[src/rtl/red_ctrl_pkg.sv]
// Shared constants, state enum and instruction decode helper for red_ctrl.
// Covers opcode/funct3 values, ALU encodings and the legality decoder.
package red_ctrl_pkg;

   localparam logic [6:0] OP_IMM    = 7'b0010011;
   localparam logic [6:0] OP_REG    = 7'b0110011;
   localparam logic [6:0] OP_BRANCH = 7'b1100011;

   localparam logic [2:0] F3_ADD = 3'b000;
   localparam logic [2:0] F3_BEQ = 3'b000;
   localparam logic [2:0] F3_BNE = 3'b001;

   localparam logic [2:0] ALU_ADD = 3'b000;
   localparam logic [2:0] ALU_SUB = 3'b001;

   localparam logic [31:0] NOP_INSTR = 32'h00000013;

   typedef enum logic [1:0] {
      FETCH,
      DECODE,
      EXEC,
      HALT
   } ctrl_state_t;

   typedef struct packed {
      logic addi;
      logic add;
      logic beq;
      logic bne;
   } dec_t;

   // b1 is IR[8], i.e. bit 1 of the branch offset (misaligned target).
   function automatic dec_t decode(
      input logic [6:0] opc,
      input logic [2:0] f3,
      input logic [6:0] f7,
      input logic       b1
   );
      dec_t d;
      d.addi = (opc == OP_IMM) && (f3 == F3_ADD);
      d.add  = (opc == OP_REG) && (f3 == F3_ADD)
               && (f7 == 7'b0);
      d.beq  = (opc == OP_BRANCH) && (f3 == F3_BEQ) && !b1;
      d.bne  = (opc == OP_BRANCH) && (f3 == F3_BNE) && !b1;
      return d;
   endfunction

endpackage

[src/rtl/red_imm_gen.sv]
// Immediate generator: I-type or B-type immediate, sign-extended.
// Ports: ir (instruction register) in, imm (extended immediate) out.
module red_imm_gen
   import red_ctrl_pkg::*;
#(
   parameter int DATA_WIDTH = 32
) (
   input  logic [DATA_WIDTH-1:0] ir,
   output logic [DATA_WIDTH-1:0] imm
);

   // rs1/funct3 bits take no part in any immediate format here.
   logic unused_ir;
   assign unused_ir = ^ir[19:12];

   always_comb begin
      imm = {{(DATA_WIDTH-12){ir[31]}}, ir[31:20]};
      if (ir[6:0] == OP_BRANCH) begin
         imm = {{(DATA_WIDTH-12){ir[31]}}, ir[7],
                ir[30:25], ir[11:8], 1'b0};
      end
   end

endmodule

[src/rtl/red_ctrl.sv]
// Multi-cycle FETCH/DECODE/EXEC sequencer for the reduced RISC-V datapath.
// Ports: clk/rst_n/en, ROM addr/data, EQ flag, datapath controls, pc, retire, halted.
module red_ctrl
   import red_ctrl_pkg::*;
#(
   parameter int ADDRESS_WIDTH   = 5,
   parameter int ALUctrl_WIDTH   = 3,
   parameter int DATA_WIDTH      = 32,
   parameter int IMEM_ADDR_WIDTH = 8,
   parameter logic [DATA_WIDTH-1:0] RESET_PC = '0
) (
   input  logic                       clk,
   input  logic                       rst_n,
   input  logic                       en,
   output logic [IMEM_ADDR_WIDTH-1:0] instr_addr,
   input  logic [DATA_WIDTH-1:0]      instr_rdata,
   input  logic                       EQ,
   output logic [ADDRESS_WIDTH-1:0]   rs1,
   output logic [ADDRESS_WIDTH-1:0]   rs2,
   output logic [ADDRESS_WIDTH-1:0]   rd,
   output logic [DATA_WIDTH-1:0]      ImmOp,
   output logic                       ALUsrc,
   output logic [ALUctrl_WIDTH-1:0]   ALUctrl,
   output logic                       RegWrite,
   output logic [DATA_WIDTH-1:0]      pc,
   output logic                       retire,
   output logic                       halted
);

   ctrl_state_t state, state_nxt;

   logic [DATA_WIDTH-1:0] ir;
   logic [DATA_WIDTH-1:0] imm;
   logic [DATA_WIDTH-1:0] pc_nxt;
   dec_t fd;
   dec_t xd;
   logic taken;
   logic is_br;

   // fd judges legality of the word arriving from ROM during DECODE;
   // xd drives the datapath from the latched IR.
   assign fd = decode(instr_rdata[6:0], instr_rdata[14:12],
                      instr_rdata[31:25], instr_rdata[8]);
   assign xd = decode(ir[6:0], ir[14:12], ir[31:25], ir[8]);

   red_imm_gen #(
      .DATA_WIDTH(DATA_WIDTH)
   ) u_imm (
      .ir (ir),
      .imm(imm)
   );

   assign instr_addr = pc[IMEM_ADDR_WIDTH-1:0];
   assign rs1        = ir[15 +: ADDRESS_WIDTH];
   assign rs2        = ir[20 +: ADDRESS_WIDTH];
   assign rd         = ir[7  +: ADDRESS_WIDTH];
   assign ImmOp      = imm;

   assign is_br   = xd.beq | xd.bne;
   assign ALUsrc  = !(xd.add | is_br);
   assign ALUctrl = is_br ? ALUctrl_WIDTH'(ALU_SUB)
                          : ALUctrl_WIDTH'(ALU_ADD);

   assign taken  = (xd.beq & EQ) | (xd.bne & ~EQ);
   assign pc_nxt = taken ? pc + imm
                         : pc + DATA_WIDTH'(4);

   always_ff @(posedge clk or negedge rst_n) begin
      if (!rst_n) begin
         state <= FETCH;
      end else begin
         state <= state_nxt;
      end
   end

   always_comb begin
      state_nxt = state;
      RegWrite  = 1'b0;
      retire    = 1'b0;
      halted    = 1'b0;
      unique case (state)
         FETCH: begin
            if (en) state_nxt = DECODE;
         end
         DECODE: begin
            if (fd.addi | fd.add | fd.beq | fd.bne)
               state_nxt = EXEC;
            else
               state_nxt = HALT;
         end
         EXEC: begin
            RegWrite  = (xd.addi | xd.add) && (rd != '0);
            retire    = 1'b1;
            state_nxt = FETCH;
         end
         HALT: begin
            halted = 1'b1;
         end
         default: state_nxt = FETCH;
      endcase
   end

   always_ff @(posedge clk or negedge rst_n) begin
      if (!rst_n) begin
         pc <= RESET_PC;
         ir <= DATA_WIDTH'(NOP_INSTR);
      end else begin
         if (state == DECODE) ir <= instr_rdata;
         if (state == EXEC)   pc <= pc_nxt;
      end
   end

endmodule
[config.mk]
export PLATFORM = ihp-sg13g2
export DESIGN_NAME = red_ctrl
export DESIGN_NICKNAME = d
export VERILOG_FILES = /design/src/rtl/red_ctrl_pkg.sv /design/src/rtl/red_imm_gen.sv /design/src/rtl/red_ctrl.sv
export SDC_FILE = /design/constraint.sdc
export NUM_CORES = 1
export LEC_CHECK = 0
export ABC_AREA = 1
export BUFFER_PORTS_ARGS = -buffer_cell sg13g2_buf_2
export CAP_MARGIN = 20
export CORE_UTILIZATION = 50
export DETAILED_ROUTE_END_ITERATION = 6
export PLACE_DENSITY = 0.78
export RECOVER_POWER = 100
export SLEW_MARGIN = 20
export SYNTH_ARGS = -nofsm -noshare
export SYNTH_HDL_FRONTEND = slang
export SYNTH_SLANG_ARGS = --single-unit
[constraint.sdc]
create_clock -name clk -period 2.3 [get_ports clk]
set_clock_uncertainty 0.05 [all_clocks]
set_input_delay 0.23 -clock clk [delete_from_list [all_inputs] [get_ports clk]]
set_output_delay 0.23 -clock clk [all_outputs]
set_load 0.01 [all_outputs]
==> impl_metrics.tcl, run 1 <==
set metrics [dict create \
    wl_per_cell_um 22.42 \
    peakVddDrop_mv 14.87 \
    whs_ns 0.02385 \
    violations "max-fanout violations, negative setup slack" \
    post_dp_cell_area_um2 10350 \
    finalSetupViolCount 19 \
    yosysTopAreaCellShare_pct 36.24 \
    rsz0062_at_grt "yes" \
    htreeDepth 4 \
    antenna_found_initial 0 \
    final_layout_size_suffix_gt1_share_pct 23.55 \
    yosys.area.top_type "dfrbpq_1" \
    seqPwrFrac_pct 35.0 \
    p_clk_share_pct 12.4 \
    setup_ws_ns -0.4894 \
    cts.sinks 66 \
    die_w_um 168.6 \
    combPwrFrac_pct 52.6 \
    leakage_uw 0.3932 \
    p_int_uw 4428 \
    cp_slowest_stage_delay_ns 0.20 \
    run_status "complete, but fails checks" \
    worstHoldStart "instr_rdata[9]" \
    row_count 34 \
    gp_congestion 0.5786 \
    clock_path_buffers 2 \
    syn_area_um2 8921 \
    startpoint "pc[3]" \
    vias 5923 \
    cts_buffers 17 \
    drt_first_pass_iters 4 \
    fin_crit_sh_pct 121.3 \
    numPortBuffers 127 \
    crit_required_ns 2.47 \
    cts_tree "built" \
    slew_headroom_pct 88.12 \
    final_cell_area_um2 12080 \
    io_pins 130 \
    critPathLaunchType "flip-flop" \
    synth_ff_type "dfrbpq_1" \
    cts_root_buffer "buf_4" \
    insertion_delay_ns 0.34 \
    synth-seq-cells 66 \
    clkSlewWorstSetupHoldPaths_ns 0.03 \
    drv_cap 0 \
    synthTopCellsByArea "dfrbpq_1 (36%), a21oi_1 (10%), nand2_1 (7.0%)" \
    end_kind "flip-flop" \
    drtIter0Drc 362 \
    diodes 0 \
    wl_metal3_um 8878 \
    tightestPinTransition_ns 0.2978 \
    grt_max_degree 17 \
    wl_metal4_um 1854 \
    crit_arrival_ns 2.96 \
    ant_nets 0 \
    min_path_type "in -> reg" \
    p_sw_share_pct 39.10 \
    synthCells 730 \
    area_growth_pct 35.43 \
    grt_pass1_wl_um 37970 \
    grt.overflow.total 0 \
    nFillCells 818 \
    wl_metal2_um 12760 \
    detailed_place_hpwl_um 16310 \
    drv_fanout 1 \
    route.detailed.drc 0 \
    core_area_um2 17090 \
    fin_crit_ns 2.789 \
    grt_use_total_pct 11.56 \
    rr_startpoint "pc[3]" \
    nets 1073 \
    yosys_warnings 1 \
    wl_um 23520 \
    hold_viol_final 0 \
    crit_top_cell "nand2_2" \
    cp_slowest_cell "dfrbpq_2" \
    setup.worst_path.class "reg -> reg" \
    utilization_pct 70.71 \
    syn_avg_cell_area_um2 12.22 \
    start_util_pct 52.21 \
    slew_viol_final 0 \
    powerDensity_nw_per_um2 601.8 \
    fmax_mhz 358.5 \
    die_h_um 168.6 \
    tap_cells 0 \
    synth.distinct_cells 31 \
    cp_max_fo 2 \
    via_per_inst 5.646 \
    ys_seq_area_share_pct 36.24 \
    grt_pass1_vias 5951 \
    dpl_worst_slack_ns -0.2959 \
    die_area_um2 28420 \
    p_switching_uw 2843 \
]
-- placed cells by master, fill, tap and decap left out, types with 6 or more instances in the layout --
cell type / instances
xor2_1: 17
nand3b_1: 6
buf_1: 232
xnor2_1: 6
a22oi_1: 22
a21oi_1: 82
dfrbpq_2: 9
nand2b_1: 7
nand2_1: 58
inv_1: 121
buf_8: 21
buf_2: 126
nand2_2: 42
nor2_1: 63
dfrbpq_1: 57
a21oi_2: 21
nand3_1: 35
and2_1: 7
o21ai_1: 37
mux2_1: 20
nor2_2: 21
nor3_1: 9
-- worst paths after layout --
path	to	slack, ns	cells after the start
min	ir[9]	0.02	3
max in group asynchronous	ir[5]	1.31	4
min reg2reg	pc[0]	0.20	0
max reg2reg	pc[31]	-0.49	31
min in group asynchronous	pc[2]	0.19	1
max	pc[31]	-0.49	31
-- what timing repair did --
item	CTS	global route
endpoints found under the hold margin	2	3
resized for setup	35	55
hold buffers	2	3
endpoints found under the setup margin	17	27
pin swaps	30	50
setup buffers	183	37
-- per-layer routing --
layer / part of all wire, % / global-route usage [%]
Metal4: 7.9 / 1.220
Metal3: 38 / 15.24
Metal2: 54 / 31.96
Metal5: 0.12 / 0
-- synth_stat cells, types with 14 or more instances --
| library cell | number |
|---|---|
| buf_1 | 75 |
| nand3_1 | 35 |
| a22oi_1 | 22 |
| nor2_1 | 72 |
| xor2_1 | 17 |
| inv_1 | 108 |
| a21oi_1 | 102 |
| nand2_1 | 86 |
| nand2_2 | 14 |
| mux2_1 | 20 |
| dfrbpq_1 | 66 |
| o21ai_1 | 37 |
-- cell families after synthesis --
kind of cell	share of synthesized area, %
and+or+nand+nor	24.37
muxes	4.068
buffers and inverters	13.77
AOI/OAI and AO/OA	17.73
xor gates and xnor gates	3.742
other	0.08136
DFF	36.24
-- sequential cells by signal, indices dropped and copies added, names as in the netlist --
signal,flops
ir,32
pc,32
state,2
-- critical path, delay by kind of cell, from the launching register on --
kind | cells | cell delay, ns
AOI/OAI and AO/OA | 1 | 0.11
xor gates and xnor gates | 1 | 0.09
buffers and inverters | 1 | 0.09
DFF | 1 | 0.20
and+or+nand+nor | 28 | 2.12
-- power by group through the flow --
stage | clock, µW | sequential (µW) | combinational [µW]
finish | 903 | 2550 | 3820
global route | 972 | 2600 | 4260
CTS | 912 | 2530 | 3620
detailed placement | 0 | 2540 | 3120
global placement | 0 | 2520 | 3030
floorplan | 0 | 2490 | 2030
-- stage by stage --
step / instances / total power (µW) / setup TNS, ns
2_1_floorplan: 731 / 4525 / -0.3794
3_3_place_gp: 897 / 5551 / -1.178
3_5_place_dp: 897 / 5665 / -2.705
4_1_cts: 1091 / 7061 / -2.012
5_1_grt: 1049 / 7830 / -8.591
6_report: 1049 / 7271 / -4.851
-- layout make-up --
class                      instances  area [µm²]  area share (%)
inverter                         110       607.8           5.031
multi-input combinational        471        4701           38.91
clock inverter                    14       76.20          0.6307
clock buffer                      17       391.9           3.244
tie                                2       14.52          0.1201
sequential                        66        3250           26.90
timing repair buffer             369        3041           25.17
No activity file was read; power rests on OpenSTA's default activity.
==> inputs of run 2 (changes only) <==
- ABC_AREA: 1 -> 0
- ABC_CLOCK_PERIOD_IN_PS: default -> 2300
==> run 2 against run 1 <==
Effect of this change: clock power rose by 2%; critical path type unchanged; clock-buffer cell count unchanged; routed wire length decreased by 3.3%; the run ends with max-fanout violations unresolved; first-iteration DRC count rose by 27%; flip-flop and latch count stayed put; combinational power down 68%; highest routed layer unchanged; sequential power down 21%; synthesized cell count shrank 9.0%; final area shrank 14%.
==> impl_metrics.tcl, run 2 <==
set metrics [dict create \
    cp_max_fo 7 \
    diodes 0 \
    grt_max_degree 17 \
    min_path_type "in -> reg" \
    die_w_um 171.3 \
    drv_cap 0 \
    cp_slowest_stage_delay_ns 0.37 \
    vias 5420 \
    critPathLaunchType "flip-flop" \
    end_kind "flip-flop" \
    nFillCells 1049 \
    clkSlewWorstSetupHoldPaths_ns 0.03 \
    ant_nets 0 \
    synthTopCellsByArea "dfrbpq_1 (35%), buf_1 (6.3%), mux2_1 (5.7%)" \
    reg_top3 "ir (32), pc (32), state (2)" \
    fin_crit_ns 2.118 \
    insertion_delay_ns 0.34 \
    clock_path_buffers 2 \
    p_int_uw 2858 \
    cts_root_buffer "buf_4" \
    via_per_inst 6.869 \
    drt_first_pass_iters 5 \
    row_count 35 \
    numPortBuffers 127 \
    antenna_found_initial 0 \
    fmax_mhz 472.1 \
    crit_required_ns 2.45 \
    setup_ws_ns 0.1820 \
    grt.overflow.total 0 \
    start_util_pct 51.69 \
    crit_arrival_ns 2.27 \
    crit_top_cell "nand4_1" \
    fin_crit_sh_pct 92.09 \
    synth_ff_type "dfrbpq_1" \
    yosys.area.top_type "dfrbpq_1" \
    layout_commonest_cell "buf_1" \
    combPwrFrac_pct 29.2 \
    setup.worst_path.class "reg -> reg" \
    detailed_place_hpwl_um 17890 \
    gp_congestion 0.5563 \
    seqPwrFrac_pct 48.6 \
    yosysTopAreaCellShare_pct 34.81 \
    grt_use_total_pct 10.58 \
    tightestPinTransition_ns 0.4623 \
    route.detailed.drc 0 \
    tap_cells 0 \
    ys_top_cells_by_count "buf_1 (80), dfrbpq_1 (66), o21ai_1 (48)" \
    cp_top_family "simple AND/OR/NAND/NOR gates" \
    final_layout_size_suffix_gt1_share_pct 8.619 \
    mostFrequentLayoutCells "buf_1 (147), dfrbpq_1 (66), o21ai_1 (48), nor2_1 (47), nand2_1 (46)" \
    cts.sinks 66 \
    synth-seq-cells 66 \
    worstPathBufferInverterCount 0 \
    violations "max-fanout violations" \
    ys_seq_area_share_pct 34.81 \
    grt_pass1_vias 5363 \
    finalSetupViolCount 0 \
    wl_per_cell_um 28.83 \
    syn_area_um2 9290 \
    io_pins 130 \
    yosys_warnings 1 \
    grt_pass1_wl_um 35570 \
    die_h_um 171.3 \
    crit_path_cell_trace "and4_1, and4_1, nand4_1, nor2_1, nand4_1, nand3_1, mux2_1, nand4_1" \
    hold_viol_final 0 \
    wl_um 22750 \
    nets 813 \
    htreeDepth 4 \
    slew_viol_final 0 \
    setup_tns_ns 0 \
    syn_avg_cell_area_um2 13.99 \
    cp_slowest_cell "nand4_1" \
    synthCells 664 \
    leakage_uw 0.5147 \
    synth_most_common_cell "buf_1" \
    run_status "complete, but fails checks" \
    area_growth_pct 11.88 \
    core_area_um2 17970 \
    die_area_um2 29350 \
    slew_headroom_pct 81.56 \
    rsz0062_at_grt "no" \
    cts_tree "built" \
    p_switching_uw 1275 \
    p_sw_share_pct 30.84 \
    synth.distinct_cells 36 \
    cts_buffers 17 \
    drtIter0Drc 458 \
    drv_fanout 1 \
    peakVddDrop_mv 10.24 \
    powerDensity_nw_per_um2 397.7 \
    dpl_worst_slack_ns 0.2789 \
    p_clk_share_pct 22.2 \
]
## run 2: path summary, 6_finish.rpt
kind	from	to	slack, ns	cells after the start
worst max-delay path	pc[2]	pc[21]	0.18	8
worst min-delay path	instr_rdata[18]	ir[18]	0.03	2
worst max register to register	pc[2]	pc[21]	0.18	8
worst min register to register	pc[0]	pc[0]	0.18	0
max in group asynchronous	rst_n	ir[11]	1.42	3
min in group asynchronous	rst_n	ir[15]	0.24	1
## run 2: cells by family (layout without fill, tap and decap cells)
family / count (synthesis) / in the layout / synth area share, %
muxes: 29 / 29 / 5.664
other: 1 / 2 / 0.07813
DFF: 66 / 66 / 34.81
buffers and inverters: 133 / 257 / 11.91
xor gates and xnor gates: 28 / 28 / 4.375
and+or+nand+nor: 281 / 281 / 29.00
AOI/OAI and AO/OA: 126 / 126 / 14.16
## run 2: power by group through the flow
stage	clock (µW)	combinational, µW	sequential (µW)
after floorplan	0	951	1970
after global placement	0	1220	2020
after detailed placement	0	1250	2030
after CTS	932	1260	2010
after global routing	989	1330	2040
final	917	1210	2010
## run 2: layout make-up
class,count,area [µm²],share of cell area (%)
clock buffer,17,391.9,3.771
clock inverter,14,76.20,0.7332
inverter,29,157.9,1.519
multi-input combinational,464,4912,47.26
sequential,66,3233,31.11
tie,2,14.52,0.1397
timing repair buffer,197,1608,15.47
## run 2: timing repair
item / in CTS / in global routing
hold buffers: 4 / 8
resized for setup: 0 / 0
hold endpoints to repair: 4 / 8
setup buffers: 0 / 0
## run 2: per-stage QoR
step / utilization, % / std cells / instance area, µm² / hold slack, ns / power (µW)
after global placement: 55.22 / 746 / 9925 / 0.1757 / 3241
after detailed placement: 55.22 / 746 / 9925 / 0.1750 / 3274
after CTS: 58.19 / 781 / 10460 / 0.002715 / 4207
after global routing: 57.83 / 789 / 10390 / 0.0005454 / 4361
final: 57.83 / 789 / 10390 / 0.03389 / 4133
after floorplan: - / 665 / 9297 / 0.2249 / 2925
## run 2: routing by layer
layer	wire length, µm	global-route usage (%)
Metal2	10390	25.81
Metal3	10580	17.10
Metal5	83	0
Metal4	1695	0.3106
## run 2: worst reg2reg max path: cells and delay by family, from the launching register on
kind	cells	stage delay [ns]
flops	1	0.26
simple gates	7	1.56
mux	1	0.11
==> inputs of run 3 (changes only) <==
- BUFFER_PORTS_ARGS: -buffer_cell sg13g2_buf_2 -> default
- DONT_BUFFER_PORTS: default -> 1
- PLACE_DENSITY: 0.78 -> 0.69
==> run 3 against run 2 <==
Effect of this change: the flow still finishes with violations (max-fanout violations); via count fell by 9.1%; worst hold slack worse by 0.0027 ns; critical endpoint is now pc[26]; sequential share of layout area grew 1.7 points; routed wire length fell by 1.8%; worst setup slack lost 0.041 ns; sequential power up 3%; power fell by 3.8%.
==> impl_metrics.tcl, run 3 (synthesis results as in run 2) <==
set metrics [dict create \
    antenna_found_initial 0 \
    die_area_um2 29350 \
    p_total_uw 3975 \
    reg_top3 "ir (32), pc (32), state (2)" \
    powerDensity_nw_per_um2 403.2 \
    vias 4928 \
    cp_max_fo 6 \
    multi_input_area_um2 4928 \
    peakVddDrop_mv 3.544 \
    die_h_um 171.3 \
    cts.sinks 66 \
    holdPathStages 3 \
    drv_cap 0 \
    min_path_type "in -> reg" \
    final_cell_area_um2 9858 \
    grt_use_total_pct 10.30 \
    rr_endpoint "pc[26]" \
    insertion_delay_ns 0.33 \
    setup.worst_path.class "reg -> reg" \
    cts_root_buffer "buf_4" \
    slew_headroom_pct 78.23 \
    layout_commonest_cell "dfrbpq_1" \
    nets 710 \
    worstRegToRegCells 9 \
    cts_tree "built" \
    grt_pass1_vias 4894 \
    run_status "complete, but fails checks" \
    grt_pass1_wl_um 34070 \
    tightestPinTransition_ns 0.5458 \
    tap_cells 0 \
    start_util_pct 51.69 \
    route.detailed.drc 0 \
    detailed_place_hpwl_um 15970 \
    nFillCells 1004 \
    fmax_mhz 463.2 \
    rsz0062_at_grt "no" \
    fin_crit_sh_pct 93.86 \
    drv_fanout 3 \
    via_per_inst 7.184 \
    cp_slowest_stage_delay_ns 0.34 \
    dpl_worst_slack_ns 0.1741 \
    clock_path_buffers 2 \
    cts_buffers 17 \
    grt_max_degree 43 \
    diodes 0 \
    htreeDepth 4 \
    mostFrequentLayoutCells "dfrbpq_1 (66), buf_1 (52), o21ai_1 (48), nor2_1 (47), nand2_1 (46)" \
    ant_nets 0 \
    slew_viol_final 0 \
    wl_um 22350 \
    grt.overflow.total 0 \
    min_to "state[0]" \
    gp_congestion 0.5772 \
    worstPathBufferInverterCount 0 \
    crit_arrival_ns 2.31 \
    crit_top_cell "a21oi_2" \
    finalSetupViolCount 0 \
    end_kind "flip-flop" \
    wl_per_cell_um 32.58 \
    whs_ns 0.03122 \
    fin_crit_ns 2.159 \
    leakage_uw 0.5601 \
    drtIter0Drc 372 \
    violations "max-fanout violations" \
    setup_ws_ns 0.1412 \
    row_count 35 \
    critPathLaunchType "flip-flop" \
    numPortBuffers 0 \
    setup_tns_ns 0 \
    die_w_um 171.3 \
    final_layout_size_suffix_gt1_share_pct 4.810 \
    rr_startpoint "ir[0]" \
    hold_viol_final 0 \
    drt_first_pass_iters 4 \
    io_pins 130 \
    worstHoldStart "instr_rdata[0]" \
    clkSlewWorstSetupHoldPaths_ns 0.03 \
    post_dp_cell_area_um2 8720 \
    ff2ff_setup_slack_ns 0.14 \
    crit_required_ns 2.45 \
    core_area_um2 17970 \
    cp_top_family "simple AND/OR/NAND/NOR gates" \
    crit_path_cell_trace "nor4_2, nand2_2, or3_1, a21oi_2, a21oi_2, o21ai_1, nand2_1, a221oi_1, xnor2_1" \
    seqCellArea_um2 3233 \
    cp_slowest_cell "o21ai_1" \
    area_growth_pct 6.113 \
]
[run 3: cell count changes in the layout (fill, tap and decap cells not counted), sizes merged]
cell,before,now
buf,202,70
dlygate4sd3,12,41
[run 3: worst max path at each step]
stage	start	end	slack [ns]	cells past startpoint
after global placement	pc[2]	pc[26]	0.20	10
after CTS	pc[2]	pc[25]	0.16	10
after detailed placement	pc[2]	pc[25]	0.17	10
final	ir[0]	pc[26]	0.14	9
after floorplan	pc[4]	pc[31]	0.41	13
after global routing	ir[0]	pc[26]	0.01	9
[run 3: per-stage QoR]
| stage | std cells | util [%] |
|---|---|---|
| 6_report | 686 | 54.85 |
| 5_1_grt | 686 | 54.85 |
| 4_1_cts | 681 | 54.58 |
| 3_5_place_dp | 612 | 48.52 |
| 3_3_place_gp | 612 | 48.52 |
| 2_1_floorplan | 665 | - |
[run 3: what timing repair did]
action,4_1_cts,5_1_grt
hold buffers,38,3
gates resized for setup,0,2
setup buffers,0,0
endpoints found under the hold margin,47,7
endpoints found under the setup margin,0,3
[run 3: layout make-up]
cell class | count | area share [%]
timing repair buffer | 94 | 10.71
sequential | 66 | 32.80
clock inverter | 14 | 0.7731
clock buffer | 17 | 3.976
tie | 2 | 0.1472
multi-input combinational | 464 | 49.99
inverter | 29 | 1.601
[run 3: power breakdown]
part	switching, µW	internal (µW)	total (µW)
Sequential	242	1840	2080
Clock	356	542	899
Combinational	603	393	996
[run 3: routing by layer]
metal / track usage [%] / up-vias / wire length [µm]
Metal3: 16.22 / 243 / 10340
Metal4: 0.6056 / 6 / 1445
Metal1: - / 2368 / -
Metal5: 0 / - / 8
Metal2: 25.37 / 2311 / 10560
[run 3: tightest hold or removal path, delay by kind of cell]
family	cells	cell delay, ns
compound gates	1	0.04
simple gates	2	0.08
